$ cat config.mk
export PLATFORM = asap7
export DESIGN_NAME = pipe_trace_buffer
export DESIGN_NICKNAME = d
export VERILOG_FILES = /design/src/rtl/pipe_trace_buffer.sv
export SDC_FILE = /design/constraint.sdc
export NUM_CORES = 2
export LEC_CHECK = 0
export BUFFER_PORTS_ARGS = -buffer_cell BUFx2_ASAP7_75t_R
export CORE_ASPECT_RATIO = 0.5
export CORE_UTILIZATION = 55
export CORNER = WC
export DETAILED_ROUTE_END_ITERATION = 10
export PLACE_DENSITY = 0.74
export SYNTH_ARGS = -nofsm -noshare
export SYNTH_HDL_FRONTEND = slang
export SYNTH_SLANG_ARGS = --single-unit
$ cat constraint.sdc
# times in ps, capacitances in fF
create_clock -name clk -period 710 [get_ports clk]
set_input_delay 0 -clock clk [delete_from_list [all_inputs] [get_ports clk]]
set_output_delay 0 -clock clk [all_outputs]
set_load 3 [all_outputs]
$ cat src/rtl/pipe_trace_buffer.sv
// pipe_trace_buffer: trace FIFO and event counters for the 5-stage RISC-V pipeline.
// Captures {stamp, flags, pc, instr} per retiring instruction, keeps saturating event
// counters, and has a PC-match trigger that freezes capture after post_cnt further records.
// Ports:
//   clk, reset                  clock, synchronous active-high reset
//   wb_valid/wb_pc/wb_instr     retiring instruction from WB
//   stall/flush/forwardA/B      hazard-unit debug signals
//   mem_write                   store in MEM this cycle
//   ring_mode                   1 = overwrite oldest when full, 0 = drop newest
//   trig_en/trig_pc/post_cnt    trigger setup; rearm returns FROZEN -> RUN
//   clr_cnt                     zero the event counters
//   rd_en/rd_valid/rd_data      show-ahead FIFO read port
//   count/lost                  occupancy and dropped-record count
//   cnt_sel/cnt_val             event counter readout
//   frozen                      trigger FSM is in FROZEN
module pipe_trace_buffer #(
   parameter int unsigned XLEN    = 32,
   parameter int unsigned DEPTH   = 16,
   parameter int unsigned STAMP_W = 16,
   parameter int unsigned CNT_W   = 32
) (
   input  logic                          clk,
   input  logic                          reset,
   input  logic                          wb_valid,
   input  logic [XLEN-1:0]               wb_pc,
   input  logic [XLEN-1:0]               wb_instr,
   input  logic                          stall,
   input  logic                          flush,
   input  logic [1:0]                    forwardA,
   input  logic [1:0]                    forwardB,
   input  logic                          mem_write,
   input  logic                          ring_mode,
   input  logic                          trig_en,
   input  logic [XLEN-1:0]               trig_pc,
   input  logic [$clog2(DEPTH):0]        post_cnt,
   input  logic                          rearm,
   input  logic                          clr_cnt,
   input  logic                          rd_en,
   output logic                          rd_valid,
   output logic [STAMP_W+5+2*XLEN-1:0]   rd_data,
   output logic [$clog2(DEPTH):0]        count,
   output logic [CNT_W-1:0]              lost,
   input  logic [2:0]                    cnt_sel,
   output logic [CNT_W-1:0]              cnt_val,
   output logic                          frozen
);

   localparam int unsigned AW = $clog2(DEPTH);
   localparam int unsigned CW = AW + 1;
   localparam int unsigned RW = STAMP_W + 5 + 2 * XLEN;
   localparam int unsigned NC = 6;

   typedef enum logic [1:0] {StRun, StPost, StFrozen} state_e;

   state_e              state_q, state_d;
   logic [CW-1:0]       remain_q, remain_d;
   logic [STAMP_W-1:0]  stamp_q;
   logic [AW-1:0]       wr_ptr_q, rd_ptr_q;
   logic [CW-1:0]       count_q;
   logic [CNT_W-1:0]    lost_q;
   logic [CNT_W-1:0]    cnt_q [NC];
   logic [RW-1:0]       mem_q [DEPTH];

   logic          capture, pop, full, wr_en, rd_adv;
   logic [NC-1:0] ev;
   logic [4:0]    flags;

   assign flags   = {stall, flush, |forwardA, |forwardB, mem_write};
   assign capture = wb_valid && (state_q != StFrozen);
   assign full    = (count_q == CW'(DEPTH));
   assign pop     = rd_en && (count_q != '0);
   // When full without a pop, only ring mode makes room by retiring the head.
   assign wr_en   = capture && (!full || pop || ring_mode);
   assign rd_adv  = pop || (capture && full && ring_mode);

   // Event conditions in cnt_sel order: cycles, retires, stalls, flushes, forwards, stores.
   assign ev = {mem_write, (|forwardA) || (|forwardB), flush, stall, wb_valid, 1'b1};

   always_ff @(posedge clk) begin
      if (wr_en) begin
         mem_q[wr_ptr_q] <= {stamp_q, flags, wb_pc, wb_instr};
      end
   end

   always_ff @(posedge clk) begin
      if (reset) begin
         stamp_q  <= '0;
         wr_ptr_q <= '0;
         rd_ptr_q <= '0;
         count_q  <= '0;
         lost_q   <= '0;
      end else begin
         stamp_q <= stamp_q + 1'b1;
         if (wr_en) begin
            wr_ptr_q <= wr_ptr_q + 1'b1;
         end
         if (rd_adv) begin
            rd_ptr_q <= rd_ptr_q + 1'b1;
         end
         if (wr_en && !rd_adv) begin
            count_q <= count_q + 1'b1;
         end else if (!wr_en && rd_adv) begin
            count_q <= count_q - 1'b1;
         end
         if (capture && full && !pop && (lost_q != '1)) begin
            lost_q <= lost_q + 1'b1;
         end
      end
   end

   always_ff @(posedge clk) begin
      for (int i = 0; i < NC; i++) begin
         if (reset || clr_cnt) begin
            cnt_q[i] <= '0;
         end else if (ev[i] && (cnt_q[i] != '1)) begin
            cnt_q[i] <= cnt_q[i] + 1'b1;
         end
      end
   end

   always_ff @(posedge clk) begin
      if (reset) begin
         state_q  <= StRun;
         remain_q <= '0;
      end else begin
         state_q  <= state_d;
         remain_q <= remain_d;
      end
   end

   always_comb begin
      state_d  = state_q;
      remain_d = remain_q;
      unique case (state_q)
         StRun: begin
            if (capture && trig_en && (wb_pc == trig_pc)) begin
               if (post_cnt == '0) begin
                  state_d = StFrozen;
               end else begin
                  state_d  = StPost;
                  remain_d = post_cnt;
               end
            end
         end
         StPost: begin
            // Dropped records also count: capture is independent of FIFO space.
            if (capture) begin
               remain_d = remain_q - 1'b1;
               if (remain_q == CW'(1)) begin
                  state_d = StFrozen;
               end
            end
         end
         StFrozen: begin
            if (rearm) begin
               state_d = StRun;
            end
         end
         default: state_d = StRun;
      endcase
   end

   always_comb begin
      cnt_val = '0;
      if (cnt_sel < 3'(NC)) begin
         cnt_val = cnt_q[cnt_sel];
      end
   end

   assign rd_valid = (count_q != '0);
   assign rd_data  = mem_q[rd_ptr_q];
   assign count    = count_q;
   assign lost     = lost_q;
   assign frozen   = (state_q == StFrozen);

endmodule
==> flow_summary.json <==
{
  "whs_ps": 14.1,
  "path_class": "flop to output port",
  "cp-start-kind": "flop",
  "fin_area_sq_mm": 0.00121,
  "path_clk_slew_ps": 26,
  "drv_slew": 0,
  "clkLatencyLatePin_ps": 144,
  "area_growth_pct": 6.29,
  "numClockSinks": 1624,
  "cpPeakStageDelay_ps": 118,
  "cp_cell_sequence": "BUFx2 > INVx4 > BUFx10 > OA211x2 > OR3x1 > OA21x2 > AO21x1 > BUFx2",
  "dpl.cell_count": 9235,
  "period_needed_ps": 719,
  "p_per_area_mw_per_mm2": 5710,
  "fmaxAchievable_mhz": 1390,
  "place_hpwl_mm": 16.3,
  "ant_nets": 0,
  "numCtsBuffers": 80,
  "crit_path_end_kind": "output port",
  "multi_input_area_sq_um": 564,
  "fin_ws_ps": -9.25,
  "slew-limit-headroom": 0.166,
  "die-area_sq_mm": 0.00226,
  "seqCellArea_sq_um": 474,
  "drt-initial-drc-count": 2229,
  "setup-tns-final_ps": -22.3,
  "vias": 82400,
  "grt_pass1_vias": 71300,
  "nNetsFinal": 9447,
  "dp_slack_ps": 81.7,
  "cap_violations": 0,
  "cts_tree": "built",
  "synth.distinct_cells": 38,
  "grt_overflow": 0,
  "hold_viol_final": 0,
  "syn_nets": 9320,
  "async_reset_ff_frac": 0,
  "cp.arrival_ps": 719,
  "layout-drive-gt1-share": 0.270,
  "grt_usage": 0.138,
  "fin_cells": 9749,
  "syn_inst": 9200,
  "syn_area_sq_mm": 0.00114,
  "fillers": 10400,
  "timing_worst_slew_pin_value_ps": 267,
  "crit_fanout": 64,
  "placed_cell_area_sq_mm": 0.00113,
  "cp.required_ps": 710,
  "grt_pass1_wl_mm": 40.1,
  "wirelength_mm": 27.0,
  "h-tree-depth": 3,
  "initial_core_util": 0.555,
  "power_leakage_nw": 15700,
  "diodes": 0,
  "clockBufferDepth": 3,
  "peakVddDrop_uv": 3120,
  "grt_max_degree": 88,
  "fin_worst_skew_ps": 14.8,
  "wl_per_cell_um": 2.77,
  "period_share": 1.01,
  "firstDrtPassIters": 4,
  "io_buffer_count": 274,
  "synth_flop_cell": "DFFHQNx1",
  "die_h_um": 34.1,
  "ios": 275,
  "gp_congestion": 0.569,
  "core_area_sq_mm": 0.00205,
  "hold_path.class": "primary input to flop",
  "vias_per_cell": 8.46,
  "num_rows": 118,
  "final-setup-viol-count": 6,
  "die_w_um": 66.2,
  "path_common_cell": "BUFx2",
  "seq_area_frac_synth": 0.417,
  "avgSynthCellArea_sq_um": 0.123,
  "cts-root-buf": "BUFx16f",
  "rsz0062_at_grt": "true",
  "route.detailed.drc": 0,
  "ys_ff_latch": 1624,
  "ys.warnings.count": 3,
  "status": "finished, violations left",
  "violations": "setup timing",
  "cp_slowest_cell": "DFFHQNx3"
}
-- cells in the mapped netlist (80+ instances only) --
| cell type | number | area, sq um |
|---|---|---|
| NAND2x1 | 767 | 67.1 |
| AND3x1 | 619 | 54.2 |
| OA211x2 | 645 | 75.2 |
| BUFx2 | 852 | 62.1 |
| NOR2x1 | 721 | 63.1 |
| OR3x1 | 281 | 24.6 |
| OAI21x1 | 80 | 9.33 |
| INVx1 | 816 | 35.7 |
| DFFHQNx1 | 1624 | 474 |
| AOI21x1 | 167 | 19.5 |
| AO21x1 | 1564 | 137 |
| OA21x2 | 281 | 28.7 |
| AND2x2 | 371 | 32.5 |
-- cells by family after synthesis --
group           Yosys count  synth area share
fa+ha+maj                 1          0.000180
buf+inv                1669            0.0863
xor+xnor                105            0.0148
flops                  1624             0.417
simple gates           2990             0.234
compound gates         2811             0.247
-- cell usage in the layout, fill, tap and decap left out, drive strengths merged, types with 80 or more instances in the layout --
master  synthesis  layout
AND3          619     619
NAND2         767     767
AND2          371     371
OA211         645     645
OR3           281     281
OAI21          80      80
AO21         1564    1564
DFFHQN       1624    1624
OR4            83      83
OA21          281     281
AOI21         167     167
NOR2          721     721
INV           816     836
BUF           853    1021
-- worst paths after layout --
kind / start / slack, ps / cells past startpoint / endpoint
worst min-delay path: wb_pc[9] / 14 / 5 / mem_q[12][41]
worst min register to register: mem_q[10][72] / 77 / 1 / mem_q[10][72]
worst max-delay path: flop / -9 / 8 / rd_data[72]
worst max register to register: count[4] / 42 / 10 / mem_q[9][30]
-- critical path, delay by kind of cell, from the launching register on --
kind / cells / cell delay [ps]
AND/OR/NAND/NOR: 1 / 51
AO/OA/AOI/OAI: 3 / 166
buffers and inverters: 4 / 188
flip-flops: 1 / 118
-- metal layers --
metal / wire (um) / vias up / part of all wire / GRT usage
M7: 0 / - / 0 / 0
M6: 8 / 0 / 0.00030 / 0
M5: 759 / 9 / 0.028 / 0.0241
M4: 3490 / 525 / 0.13 / 0.0234
M3: 12700 / 5773 / 0.47 / 0.276
M2: 10000 / 45100 / 0.37 / 0.350
M1: - / 31100 / - / -
-- sequential cells by signal, summed over array words and instances, names as in the netlist, named ones only --
signal    flops
cnt_q       192
count         5
lost         32
mem_q      1360
rd_ptr_q      4
remain_q      5
stamp_q      16
state_q       2
wr_ptr_q      4
-- where the power goes --
| part | internal, mW | switching (mW) | total (mW) |
|---|---|---|---|
| combinational | 1.18 | 1.06 | 2.24 |
| clock | 1.13 | 0.764 | 1.90 |
| sequential | 2.58 | 0.157 | 2.74 |
-- stage by stage --
| step | total power, mW | util |
|---|---|---|
| floorplan | 4.68 | - |
| global placement | 4.99 | 0.552 |
| detailed placement | 5.00 | 0.552 |
| CTS | 6.88 | 0.589 |
| global route | 7.06 | 0.590 |
| finish | 6.89 | 0.590 |
-- area by class of cell --
type	instances	area share
sequential	1624	0.393
clock inverter	25	0.00302
inverter	816	0.0298
tap	356	0.00860
multi-input combinational	5907	0.467
timing repair buffer	898	0.0616
clock buffer	123	0.0372
-- what timing repair did --
action                     4_1_cts  5_1_grt
hold buffers                   362        0
hold endpoints to repair      1149        0
pin swaps                        0        4
setup endpoints to repair       85       54
setup buffers                    4        0
resized for setup               12       24
Power figures use the tool's default switching activity.
